[src/rtl/joystick_serializer_pkg.sv]
`default_nettype none
// ============================================================================
// Module   : joystick_serializer_pkg
// Brief    : Frame layout, state encoding and frame builder for the serializer
// Revision : 1.0 - initial release
// ============================================================================
package joystick_serializer_pkg;

    localparam int FRAME_LEN = 16;
    localparam int CNT_W     = $clog2(FRAME_LEN);
    localparam logic [CNT_W-1:0] LAST_IDX = CNT_W'(FRAME_LEN - 1);

    localparam int MARK0   = 0;
    localparam int MARK1   = 1;
    localparam int J2_BASE = 2;
    localparam int PAD0    = 8;
    localparam int PAD1    = 9;
    localparam int J1_BASE = 10;

    typedef enum logic [1:0] {
        IDLE  = 2'd0,
        LOAD  = 2'd1,
        SHIFT = 2'd2,
        DONE  = 2'd3
    } state_t;

    // Wire order of one stick is B5, B4, B0, B1, B2, B3; element 0 goes out first.
    function automatic logic [5:0] button_group(input logic [5:0] joy);
        return ~{joy[3], joy[2], joy[1], joy[0], joy[4], joy[5]};
    endfunction

    // Frame index i lives at bit FRAME_LEN-1-i so the MSB is always on the wire.
    function automatic logic [FRAME_LEN-1:0] build_frame(input logic [5:0] j1,
                                                         input logic [5:0] j2);
        logic [FRAME_LEN-1:0] f;
        logic [5:0]           g1;
        logic [5:0]           g2;
        f  = '1;
        g1 = button_group(j1);
        g2 = button_group(j2);
        f[FRAME_LEN-1-MARK0] = 1'b1;
        f[FRAME_LEN-1-MARK1] = 1'b1;
        f[FRAME_LEN-1-PAD0]  = 1'b1;
        f[FRAME_LEN-1-PAD1]  = 1'b1;
        for (int k = 0; k < 6; k++) begin
            f[FRAME_LEN-1-(J2_BASE+k)] = g2[k];
            f[FRAME_LEN-1-(J1_BASE+k)] = g1[k];
        end
        return f;
    endfunction

endpackage
`default_nettype wire

[src/rtl/joystick_serializer_sync_edge.sv]
`default_nettype none
// ============================================================================
// Module   : sync_edge
// Brief    : SYNC-stage synchroniser with history flop for edge/level detect
// Revision : 1.0 - initial release
// ============================================================================
module sync_edge #(
    parameter int SYNC = 2
) (
    input  logic clock,
    input  logic reset,
    input  logic din,
    output logic level,
    output logic prev,
    output logic rise,
    output logic fall
);

    logic [SYNC-1:0] r_sync;
    logic            r_hist;

    always_ff @(posedge clock or negedge reset) begin
        if (!reset) begin
            r_sync <= '1;
            r_hist <= 1'b1;
        end else begin
            r_sync <= {r_sync[SYNC-2:0], din};
            r_hist <= r_sync[SYNC-1];
        end
    end

    assign level = r_sync[SYNC-1];
    assign prev  = r_hist;
    assign rise  = r_sync[SYNC-1] & ~r_hist;
    assign fall  = ~r_sync[SYNC-1] & r_hist;

endmodule
`default_nettype wire

[src/rtl/joystick_serializer.sv]
`default_nettype none
// ============================================================================
// Module   : joystick_serializer
// Brief    : 74HC165-style responder presenting two 6-button sticks on joyD
// Revision : 1.0 - initial release
// ============================================================================
module joystick_serializer
    import joystick_serializer_pkg::*;
#(
    parameter int SYNC = 2
) (
    input  logic       clock,
    input  logic       reset,
    input  logic       joyCk,
    input  logic       joyLd,
    output logic       joyD,
    input  logic [7:0] joy1,
    input  logic [7:0] joy2,
    output logic       loaded,
    output logic       done
);

    logic w_ck_level, w_ck_prev, w_ck_rise, w_ck_fall;
    logic w_ld_level, w_ld_prev, w_ld_rise, w_ld_fall;

    sync_edge #(.SYNC(SYNC)) u_ck_sync (
        .clock (clock),
        .reset (reset),
        .din   (joyCk),
        .level (w_ck_level),
        .prev  (w_ck_prev),
        .rise  (w_ck_rise),
        .fall  (w_ck_fall)
    );

    sync_edge #(.SYNC(SYNC)) u_ld_sync (
        .clock (clock),
        .reset (reset),
        .din   (joyLd),
        .level (w_ld_level),
        .prev  (w_ld_prev),
        .rise  (w_ld_rise),
        .fall  (w_ld_fall)
    );

    state_t               r_state, w_state_next;
    logic [FRAME_LEN-1:0] r_shift, w_shift_next;
    logic [CNT_W-1:0]     r_count, w_count_next;
    logic                 r_loaded, w_loaded_next;
    logic                 r_done, w_done_next;
    logic                 w_shift_en;

    // A clock edge coinciding with the load release must not eat index 0.
    assign w_shift_en = w_ck_rise & w_ld_prev;

    always_comb begin
        w_state_next  = r_state;
        w_shift_next  = r_shift;
        w_count_next  = r_count;
        w_loaded_next = 1'b0;
        w_done_next   = 1'b0;
        if (!w_ld_level) begin
            w_state_next = LOAD;
            w_shift_next = build_frame(joy1[5:0], joy2[5:0]);
            w_count_next = '0;
        end else begin
            case (r_state)
                IDLE: ;
                LOAD: begin
                    w_state_next  = SHIFT;
                    w_loaded_next = 1'b1;
                    w_count_next  = '0;
                end
                SHIFT: begin
                    if (w_shift_en) begin
                        w_shift_next = {r_shift[FRAME_LEN-2:0], 1'b1};
                        w_count_next = r_count + 1'b1;
                        if (r_count == LAST_IDX - 1'b1) begin
                            w_done_next  = 1'b1;
                            w_state_next = DONE;
                        end
                    end
                end
                DONE: begin
                    if (w_shift_en) begin
                        w_shift_next = {r_shift[FRAME_LEN-2:0], 1'b1};
                    end
                end
                default: w_state_next = IDLE;
            endcase
        end
    end

    always_ff @(posedge clock or negedge reset) begin
        if (!reset) begin
            r_state  <= IDLE;
            r_shift  <= '1;
            r_count  <= '0;
            r_loaded <= 1'b0;
            r_done   <= 1'b0;
        end else begin
            r_state  <= w_state_next;
            r_shift  <= w_shift_next;
            r_count  <= w_count_next;
            r_loaded <= w_loaded_next;
            r_done   <= w_done_next;
        end
    end

    assign joyD   = r_shift[FRAME_LEN-1];
    assign loaded = r_loaded;
    assign done   = r_done;

    logic w_unused;
    assign w_unused = &{1'b0, w_ck_level, w_ck_prev, w_ck_fall, w_ld_rise,
                        w_ld_fall, joy1[7:6], joy2[7:6]};

endmodule
`default_nettype wire

[config.mk]
export PLATFORM = asap7
export DESIGN_NAME = joystick_serializer
export DESIGN_NICKNAME = d
export VERILOG_FILES = /design/src/rtl/joystick_serializer_pkg.sv /design/src/rtl/joystick_serializer_sync_edge.sv /design/src/rtl/joystick_serializer.sv
export SDC_FILE = /design/constraint.sdc
export NUM_CORES = 1
export LEC_CHECK = 0
export BUFFER_PORTS_ARGS = -buffer_cell BUFx2_ASAP7_75t_R
export CAP_MARGIN = 20
export CORE_MARGIN = 1
export CORE_UTILIZATION = 40
export CORNER = BC
export CTS_CLUSTER_DIAMETER = 5
export CTS_CLUSTER_SIZE = 25
export DETAILED_ROUTE_END_ITERATION = 8
export GPL_TIMING_DRIVEN = 0
export PLACE_DENSITY = 0.7
export REMOVE_ABC_BUFFERS = 1
export SKIP_LAST_GASP = 1
export SLEW_MARGIN = 40
export SYNTH_ARGS = -nofsm -noshare
export SYNTH_HDL_FRONTEND = slang
export SYNTH_SLANG_ARGS = --single-unit
[constraint.sdc]
# times in ps, capacitances in fF
create_clock -name clock -period 190 [get_ports clock]
set_input_delay 28.5 -clock clock [delete_from_list [all_inputs] [get_ports clock]]
set_output_delay 28.5 -clock clock [all_outputs]
set_load 2 [all_outputs]
# == Word level (Yosys, flattened, before mapping) ==
# Cells that the tools add are included.
# totals
register_bits,30
output_inout_bits,3
wordCells,44
# op_classes
addsub,1
n_eq_ne,9
mux,16
n_bitwise,5
reduce_logical,4
# op_table
op,count
16-bit two-way mux,3
6-bit inverter,2
3-bit inequality test (second input constant),3
4-bit two-way mux,2
4-bit one-hot mux with 2 select lines,1
1-bit two-way mux,6
2-bit two-way mux,3
4-bit by 1-bit adder with 4-bit output (second input constant),1
2-bit equality test (second input constant),2
4-bit equality test (second input constant),1
2-bit inequality test (second input constant),2
2-bit one-hot mux with 2 select lines,1
2-bit AND reduction,2
3-bit AND reduction,1
1-bit bitwise AND,2
2-bit by 1-bit equality test with 1-bit output (second input constant),1
2-bit OR reduction,1
1-bit inverter,1

# == Logic depth before layout (Yosys ltp) ==
# Gate-level depths: netlist of run 1.
# logic_depth
word_depth,6
mapped_depth,6
ltp_nobuf,4

# == Modules after synthesis ==
# A second synthesis of run 1 with hierarchy kept.
# unflattened
hier_cells,127
area_unflattened_um2,20.762
# modules_own_cells
module,instances,cells_each,area_each_um2,seq_area_each_um2
joystick_serializer,1,109,17.379,9.098
sync_edge,2,9,1.691,1.137

# == Worst setup path before layout of run 1 ==
# Ideal clock, no wire load.
# synth_timing
kind,register -> register
from,register r_state[1]
to,register r_count[2]
arrival_ps,143.4
required_time_ps,175.1
slack_ps,31.7
path_stages_with_launch,6
path_cell_list,DFFASRHQNx1 > INVx3 > AND3x1 > BUFx6f > AO21x2 > AO221x1
# synth_between
elab_chain_cells,3
word_cells_on_any_way,7
# synth_rtl
item,line_no,source
start: declaration,joystick_serializer.sv:46,"state_t r_state, w_state_next;"
start signal: assignment,joystick_serializer.sv:102,r_state <= w_state_next;
2-bit equality test / 2-bit by 1-bit equality test with 1-bit output (equally long branches),joystick_serializer.sv:67,case (r_state)
4-bit one-hot mux with 2 select lines / 3-bit inequality test (equally long branches),-,
4-bit two-way mux / 2-bit AND reduction (equally long branches),-,
end signal: assignment,joystick_serializer.sv:104,r_count <= w_count_next;
end: declaration,joystick_serializer.sv:48,"logic [CNT_W-1:0] r_count, w_count_next;"
# Parallel ways exist; a longest one is shown, timed or not.
# A chain may end at the register's enable or synchronous reset.

# == Worst setup path in the final report of run 1 ==
# layout_timing
from,register u_ck_sync.r_sync[1]
to,register r_count[2]
# layout_between
elab_chain_cells,4
# layout_rtl
item,line_no,source
start: declaration,joystick_serializer_sync_edge.sv:19,logic [SYNC-1:0] r_sync;
start signal: assignment,joystick_serializer_sync_edge.sv:27,"r_sync <= {r_sync[SYNC-2:0], din};"
1-bit bitwise AND,joystick_serializer_sync_edge.sv:34,assign rise = r_sync[SYNC-1] & ~r_hist;
1-bit bitwise AND,joystick_serializer.sv:54,assign w_shift_en = w_ck_rise & w_ld_prev;
3-bit inequality test (no source line),-,
2-bit AND reduction (no source line),-,
# Every way passes these cells.

==> results.toml, run 1 <==
[hold_path]
hp-class = "in -> reg"
min_path_cells = 3

[clocking]
clock_sinks = 30
htreeDepth = 2
insertion_delay_ps = 36
cts_buffers = 5
cts_root_buf = "BUFx2"
ctsLongestPathBuffers = 2
cts_tree = "built"
clk_pin_slew_worst_paths_ps = 21

[grt]
grt_pass1_vias = 1322
track_usage_pct = 5.13
grt_max_degree = 31
gr-total-overflow = 0
grt_pass1_wl_um = 567

[drt]
wl_m2_um = 124
ant_nets = 0
wl_m3_um = 166
drt_iter0_drc = 19
drc = 0
vias_per_cell = 5.55
firstDrtPassIters = 3
wl_m4_um = 26
wire_per_inst_um = 1.31
vias = 1409
wirelength_um = 332

[cells_and_area]
synthToLayoutAreaGrowth_pct = 24.4
layout.nets = 219
antenna_cells = 0
fin_util_pct = 50.7
multiInputGateArea_um2 = 8.31
drive_above_1_share_pct = 28.0
postLayoutCellArea_um2 = 27.1
fillCellCount = 293
regArea_um2 = 11.4

[sta]
finalHoldViolations = 0
fin_crit_sh_pct = 97.1
skew_ps = 2.71
relSlewSlack_pct = 62.1
setup-tns-final_ps = 0
drv_slew = 0
rsz0062_at_grt = "true"
tightest_slew_ps = 121
period_needed_ps = 184
finalSetupViolCount = 0
fmax_ghz = 5.42
fin_ws_ps = 5.54

[synthesis]
synth_top_area_share_pct = 52.1
syn_inst = 140
synth-seq-cells = 30
synth_common_cells = "DFFASRHQNx1, INVx1, AND4x1, AO21x1, AOI211x1"
async_reset_ff_share_pct = 100
ys_warn_count = 1
yosysSeqAreaShare_pct = 52.1
synthesis.area_um2 = 21.8
yosysUniqueCellTypes = 22
avgSynthCellArea_um2 = 0.156
synthTopCellsByArea = "DFFASRHQNx1, AOI211x1, AND4x1"
synth_area_leader_cell = "DFFASRHQNx1"
synth.most_common_cell = "DFFASRHQNx1"
synth_ff_type = "DFFASRHQNx1"

[power]
power_mw = 0.456
power_density_nw_per_um2 = 16800
irDropWorstVdd_mv = 3.12
p_leak_nw = 10.9

[placement]
placed_area_um2 = 24.9
port-buffer-count = 18
gp_congestion = 0.484
place_ws_ps = -40.1
dp_hpwl_um = 214

[run_status]
status = "finished clean"

[setup_path]
startpoint_type = "flip-flop"
path_class = "reg -> reg"
arrival_ps = 208
reg2reg_depth = 4
slowest_delay_ps = 50
slowest_stage = "DFFASRHQNx1"
path_max_fanout = 12
end_kind = "flip-flop"
required_ps = 214
crit_path_cell_trace = "NOR2x1, AND3x2, AO21x2, AO221x1"

[die]
die_w_um = 9.38
fp.dieH_um = 9.38
start_util_pct = 40.7
dieArea_um2 = 88.1
core_area_um2 = 53.5
ios = 23
rows = 27

[flow_run]
drv_cap = 0
==> critical path: cells and delay by family, from the launching register on <==
kind            cells  cell delay (ps)
compound gates      2               49
simple gates        2               71
flops               1               50
==> cells in the final DEF, fill, tap and decap left out <==
master       netlist  routed
AOI211x1          12      12
DFFASRHQNx1       30      30
BUFx12             0       1
AO21x2             6       6
INVx3              1       1
OR5x1              1       1
AND3x2             0       1
BUFx2              7      29
OR3x2              0       1
TIEHIx1            1      30
OR2x2              3       3
AND3x1             6       5
OAI21x1            2       2
NOR2x1             4       4
BUFx6f             2       2
OA21x2             2       2
AND4x1            12      12
OR3x1              2       1
INVx1             21      21
NAND2x1            9       9
AO21x1            12      12
AOI21x1            3       3
AO221x1            2       2
BUFx8              0       1
BUFx3              0       8
INVx2              1       1
==> where the power goes <==
| group | total, mW | internal (mW) | leakage [nW] | switching [mW] |
|---|---|---|---|---|
| logic | 0.0685 | 0.0307 | 6.82 | 0.0378 |
| clock network | 0.181 | 0.101 | 0.641 | 0.0806 |
| registers | 0.206 | 0.195 | 3.48 | 0.0108 |
==> registers in the layout, summed over array words and instances, names as in the netlist <==
signal and cells:
r_shift 16, r_count 4, r_state 2, u_ck_sync.r_sync 2, u_ld_sync.r_sync 2, done 1, loaded 1, u_ck_sync.prev 1
u_ld_sync.prev 1
==> cells by family (layout without fill, tap and decap cells) <==
| group | Yosys count | count (layout) | share of synthesized area (%) |
|---|---|---|---|
| other cells | 1 | 30 | 0.201 |
| buf+inv | 33 | 64 | 9.69 |
| compound gates | 39 | 39 | 22.2 |
| flops | 30 | 30 | 52.1 |
| simple gates | 37 | 37 | 15.8 |
==> through the flow <==
step / hold WS [ps] / cells
2_1_floorplan: 2.71 / 159
3_3_place_gp: 29.6 / 231
3_5_place_dp: 29.6 / 231
4_1_cts: 3.74 / 245
5_1_grt: 3.32 / 254
6_report: 4.73 / 254
==> per-layer routing <==
layer | global-route usage, % | vias to the layer above | share of wire, %
M4 | 1.86 | 17 | 7.8
M3 | 9.97 | 70 | 50
M6 | 0 | 0 | 0
M1 | - | 563 | -
M5 | 2.78 | 0 | 4.5
M2 | 10.6 | 759 | 37
M7 | 0 | - | 0
==> path summary, 6_finish.rpt <==
path                                          start                   to  slack (ps)
worst max-delay path            u_ck_sync.r_sync[1]           r_count[2]           6
worst min-delay path                        joy2[4]          r_shift[12]           5
worst max register to register  u_ck_sync.r_sync[1]           r_count[2]           6
worst min register to register  u_ld_sync.r_sync[0]  u_ld_sync.r_sync[1]          30
max in group asynchronous                     reset          r_shift[15]         126
min in group asynchronous                     reset               loaded          11
==> cell type report <==
class                      count  share of cell area (%)
inverter                      23                    3.87
sequential                    30                    41.9
tie                           30                    4.84
clock buffer                   8                    3.12
timing repair buffer          33                    9.83
multi-input combinational     76                    30.6
tap                           54                    5.80
==> timing repair <==
action / CTS / global route
setup buffers: 1 / 9
gates resized for setup: 1 / 1
endpoints found under the hold margin: 3 / 0
endpoints found under the setup margin: 21 / 10
hold buffers: 5 / 0
No activity file was read; power rests on OpenSTA's default activity.
==> run 2: changes to the inputs <==
--- a/config.mk
+++ b/config.mk
@@ -7,14 +7,16 @@
 export LEC_CHECK = 0
 export BUFFER_PORTS_ARGS = -buffer_cell BUFx2_ASAP7_75t_R
 export CAP_MARGIN = 20
+export CELL_PAD_IN_SITES_DETAIL_PLACEMENT = 1
+export CELL_PAD_IN_SITES_GLOBAL_PLACEMENT = 2
 export CORE_MARGIN = 1
-export CORE_UTILIZATION = 40
+export CORE_UTILIZATION = 39
 export CORNER = BC
 export CTS_CLUSTER_DIAMETER = 5
 export CTS_CLUSTER_SIZE = 25
 export DETAILED_ROUTE_END_ITERATION = 8
 export GPL_TIMING_DRIVEN = 0
-export PLACE_DENSITY = 0.7
+export PLACE_DENSITY = 0.89
 export REMOVE_ABC_BUFFERS = 1
 export SKIP_LAST_GASP = 1
 export SLEW_MARGIN = 40
==> constraint.sdc (replaced) <==
# times in ps, capacitances in fF
create_clock -name clock -period 210 [get_ports clock]
set_input_delay 31.5 -clock clock [delete_from_list [all_inputs] [get_ports clock]]
set_output_delay 31.5 -clock clock [all_outputs]
set_load 2 [all_outputs]
==> results.toml, run 2 (synthesized netlist as in run 1, its figures left out) <==
[cells_and_area]
fin_cells = 248
synthToLayoutAreaGrowth_pct = 22.0
top_regs = "r_shift (16), r_count (4)"
fillCellCount = 356
regArea_um2 = 11.4
mostFrequentLayoutCells = "DFFASRHQNx1, TIEHIx1, BUFx2"
multiInputGateArea_um2 = 8.30
largest-register = "r_shift"
postLayoutCellArea_um2 = 26.6
fin_util_pct = 49.0
largest_reg_flops = 16
layout.nets = 213
drive_above_1_share_pct = 25.3
antenna_cells = 0

[setup_path]
required_ps = 234
startpoint_type = "flip-flop"
slowest_delay_ps = 50
crit_path_cell_trace = "NOR2x1, AND3x1, AO21x2, AO221x1"
path_class = "reg -> reg"
cp_num_buf_inv = 0
crit_family = "simple AND/OR/NAND/NOR gates"
path_max_fanout = 12
slowest_stage = "DFFASRHQNx1"
end_kind = "flip-flop"
arrival_ps = 221

[die]
ios = 23
start_util_pct = 40.2
dieArea_um2 = 89.8
die_w_um = 9.48
fp.dieH_um = 9.48
core_area_um2 = 54.3
rows = 27

[clocking]
cts_tree = "built"
clk_pin_slew_worst_paths_ps = 21
cts_buffers = 5
ctsLongestPathBuffers = 2
clock_sinks = 30
insertion_delay_ps = 37
cts_root_buf = "BUFx2"
htreeDepth = 2

[placement]
place_ws_ps = -21.3
placed_area_um2 = 24.9
dp_hpwl_um = 253
port-buffer-count = 18
gp_congestion = 0.510
dp.cells = 231

[drt]
routed.top_layer = "M5"
firstDrtPassIters = 3
wl_m4_um = 30
drt_iter0_drc = 35
wire_per_inst_um = 1.56
wl_m2_um = 136
wirelength_um = 388
wl_m3_um = 206
vias_per_cell = 5.74
vias = 1424
ant_nets = 0
drc = 0

[flow_run]
drv_cap = 0

[run_status]
status = "finished clean"

[sta]
finalHoldViolations = 0
fin_crit_sh_pct = 93.4
finalSetupViolCount = 0
tightest_slew_ps = 124
skew_ps = 3.07
drv_slew = 0
fin_ws_ps = 13.8
period_needed_ps = 196
fmax_ghz = 5.10
relSlewSlack_pct = 61.2
rsz0062_at_grt = "false"
setup-tns-final_ps = 0

[power]
power_density_nw_per_um2 = 15700
irDropWorstVdd_mv = 3.71
p_leak_nw = 10.5

[hold_path]
hp-class = "in -> reg"

[grt]
track_usage_pct = 5.88
grt_max_degree = 31
grt_pass1_wl_um = 662
grt_pass1_vias = 1521
gr-total-overflow = 0
run 2: power breakdown:
group | internal (mW) | total, mW | switching, mW | leakage (nW)
clock network | 0.0958 | 0.171 | 0.0754 | 0.674
registers | 0.176 | 0.188 | 0.0114 | 3.48
logic | 0.0249 | 0.0578 | 0.0329 | 6.39
total | 0.297 | 0.417 | 0.120 | 10.5
run 2: stage by stage:
step	power (mW)	hold slack [ps]
floorplan	0.229	5.71
global placement	0.245	31.0
detailed placement	0.247	31.6
CTS	0.416	1.70
global route	0.429	0.457
finish	0.417	2.38
run 2: worst paths after layout:
kind | start | to | slack, ps | cells after the start
setup / recovery | u_ck_sync.r_sync[1] | r_count[2] | 14 | 4
hold / removal | joyCk | u_ck_sync.r_sync[0] | 2 | 2
setup reg to reg | u_ck_sync.r_sync[1] | r_count[2] | 14 | 4
hold reg to reg | u_ck_sync.r_sync[0] | u_ck_sync.r_sync[1] | 32 | 1
max in group asynchronous | reset | r_shift[14] | 142 | 1
min in group asynchronous | reset | r_state[1] | 16 | 1
run 2: cell type report:
type	count	share of cell area (%)
clock buffers	8	3.34
inverters	23	3.95
multi-input cells	76	31.2
flip-flops and latches	30	42.7
well taps	54	5.92
tie cells	30	4.93
repair buffers	27	7.95
run 2: repair_timing:
action / 4_1_cts / 5_1_grt
setup endpoints to repair: 10 / 1
setup buffers: 1 / 5
resized for setup: 1 / 0
endpoints found under the hold margin: 3 / 0
hold buffers: 3 / 0
cloned: 0 / 0
run 2: metal layers:
metal,GRT usage [%],up-vias
M7,0,-
M6,0,0
M5,2.42,0
M4,2.64,16
M3,12.4,63
M2,11.2,794
M1,-,551
==> run 3: changes to the inputs <==
--- a/config.mk
+++ b/config.mk
@@ -5,6 +5,7 @@
 export SDC_FILE = /design/constraint.sdc
 export NUM_CORES = 1
 export LEC_CHECK = 0
+export ABC_AREA = 1
 export BUFFER_PORTS_ARGS = -buffer_cell BUFx2_ASAP7_75t_R
 export CAP_MARGIN = 20
 export CELL_PAD_IN_SITES_DETAIL_PLACEMENT = 1
@@ -16,7 +17,7 @@
 export CTS_CLUSTER_SIZE = 25
 export DETAILED_ROUTE_END_ITERATION = 8
 export GPL_TIMING_DRIVEN = 0
-export PLACE_DENSITY = 0.89
+export PLACE_DENSITY = 0.9
 export REMOVE_ABC_BUFFERS = 1
 export SKIP_LAST_GASP = 1
 export SLEW_MARGIN = 40
==> results.toml, run 3 <==
[cells_and_area]
drive_above_1_share_pct = 24.1
largest_reg_flops = 16
fin_util_pct = 48.7
fin_cells = 272
postLayoutCellArea_um2 = 28.0
antenna_cells = 0
synthToLayoutAreaGrowth_pct = 21.8
largest-register = "r_shift"
layout.nets = 235
mostFrequentLayoutCells = "DFFASRHQNx1, TIEHIx1, NAND2x1"
fillCellCount = 398
top_regs = "r_shift (16), r_count (4)"

[setup_path]
end_kind = "flip-flop"
path_max_fanout = 10
required_ps = 233
slowest_stage = "DFFASRHQNx1"
reg2reg_depth = 4
cp_num_buf_inv = 1
arrival_ps = 211
reg2reg_to = "r_shift[4]"
crit_family = "flip-flops"
crit_path_cell_trace = "AOI21x1, BUFx6f, NAND2x1, OAI21x1"
r2r-start = "u_ld_sync.r_sync[1]"
startpoint_type = "flip-flop"
path_class = "reg -> reg"
regToRegSetupSlack_ps = 23
slowest_delay_ps = 71

[drt]
drc = 0
wire_per_inst_um = 1.24
firstDrtPassIters = 3
vias = 1367
wirelength_um = 336
ant_nets = 0
drt_iter0_drc = 29
vias_per_cell = 5.03

[grt]
grtUsagem2_pct = 11.1
grt_pass1_wl_um = 615
gr-max-usage-layer = "M2"
grt_use_m4_pct = 2.93
grt_max_degree = 31
track_usage_pct = 5.35
gr-total-overflow = 0
m3_usage_pct = 10.4
grt_pass1_vias = 1463

[synthesis]
synth_ff_type = "DFFASRHQNx1"
yosysUniqueCellTypes = 21
yosysSeqAreaShare_pct = 49.4
synth.most_common_cell = "DFFASRHQNx1"
synth-seq-cells = 30
synthesis.area_um2 = 23.0
ys_warn_count = 1
async_reset_ff_share_pct = 100
avgSynthCellArea_um2 = 0.142
synth_area_leader_cell = "DFFASRHQNx1"
synthTopCellsByArea = "DFFASRHQNx1, NAND2x1, OAI21x1"
synth_top_area_share_pct = 49.4
syn_inst = 162
synth_common_cells = "DFFASRHQNx1, NAND2x1, INVx1"

[die]
core_area_um2 = 57.6
fp.dieH_um = 9.68
ios = 23
start_util_pct = 40.0
die_w_um = 9.68
rows = 28
dieArea_um2 = 93.8

[power]
power_density_nw_per_um2 = 17000
irDropWorstVdd_mv = 3.83
p_leak_nw = 12.1

[sta]
rsz0062_at_grt = "false"
finalHoldViolations = 0
drv_slew = 0
relSlewSlack_pct = 60.9
timing.hold.ws_ps = 3.66
fin_crit_sh_pct = 89.3
skew_ps = 2.54
fmax_ghz = 5.33
tightest_slew_ps = 125
period_needed_ps = 187
finalSetupViolCount = 0

[clocking]
clock_sinks = 30
clk_pin_slew_worst_paths_ps = 21
cts_buffers = 5
cts_setup_buffers = 0
insertion_delay_ps = 36
cts_root_buf = "BUFx2"
htreeDepth = 2
ctsLongestPathBuffers = 2
cts_tree = "built"

[placement]
placed_area_um2 = 27.0
port-buffer-count = 18
dp_hpwl_um = 252
gp_congestion = 0.559
dp.cells = 261

[hold_path]
min-delay-start = "joyLd"
whs_endpoint = "u_ld_sync.r_sync[0]"
min_path_cells = 2
hp-class = "in -> reg"

[run_status]
status = "finished clean"

[flow_run]
drv_cap = 0
-- run 3: routing by layer --
metal,wire length [µm],vias to the layer above
M1,-,570
M2,135,739
M3,160,48
M4,31,10
M5,9,0
M6,0,0
M7,0,-
-- run 3: cells by family (layout without fill, tap and decap cells) --
| family | count (synthesis) | in the layout | share of synthesized area [%] |
|---|---|---|---|
| AND/OR/NAND/NOR | 55 | 55 | 21.7 |
| AO/OA/AOI/OAI | 41 | 41 | 20.0 |
| buffers and inverters | 34 | 59 | 7.98 |
| flip-flops | 30 | 30 | 49.4 |
| other | 1 | 30 | 0.190 |
| XOR/XNOR | 1 | 1 | 0.697 |
-- run 3: worst max-delay path by stage --
stage | startpoint | end | cells after the start
after detailed placement | u_ld_sync.r_sync[1] | r_shift[5] | 4
final | u_ld_sync.r_sync[1] | r_shift[4] | 4
after CTS | u_ld_sync.r_sync[1] | r_shift[4] | 4
after global placement | u_ld_sync.r_sync[1] | r_shift[3] | 3
after floorplan | u_ck_sync.prev | r_shift[10] | 5
after global routing | u_ld_sync.r_sync[1] | r_shift[12] | 4
-- run 3: cell type report --
| cell class | count | area [µm²] | area share [%] |
|---|---|---|---|
| inverter | 28 | 1.28 | 4.58 |
| timing repair buffer | 23 | 1.82 | 6.50 |
| sequential | 30 | 11.4 | 40.6 |
| multi-input combinational | 97 | 9.77 | 34.8 |
| tie | 30 | 1.31 | 4.68 |
| clock buffer | 8 | 0.846 | 3.02 |
| tap | 56 | 1.63 | 5.82 |
-- run 3: metrics by stage --
step           power [mW]  setup TNS [ps]  setup slack [ps]
6_report            0.478               0              22.5
5_1_grt             0.495               0              14.9
4_1_cts             0.482               0              21.3
3_5_place_dp        0.317               0              25.9
3_3_place_gp        0.314           -8.58             -1.88
2_1_floorplan       0.295               0              16.5
-- run 3: power breakdown --
group          internal (mW)  switching (mW)
registers              0.190          0.0152
clock network         0.0913          0.0740
logic                 0.0428          0.0644
total                  0.324           0.154
-- run 3: repair_timing --
action                    CTS  global route
hold endpoints to repair    2             1
gates resized for setup     0             0
hold buffers                2             1
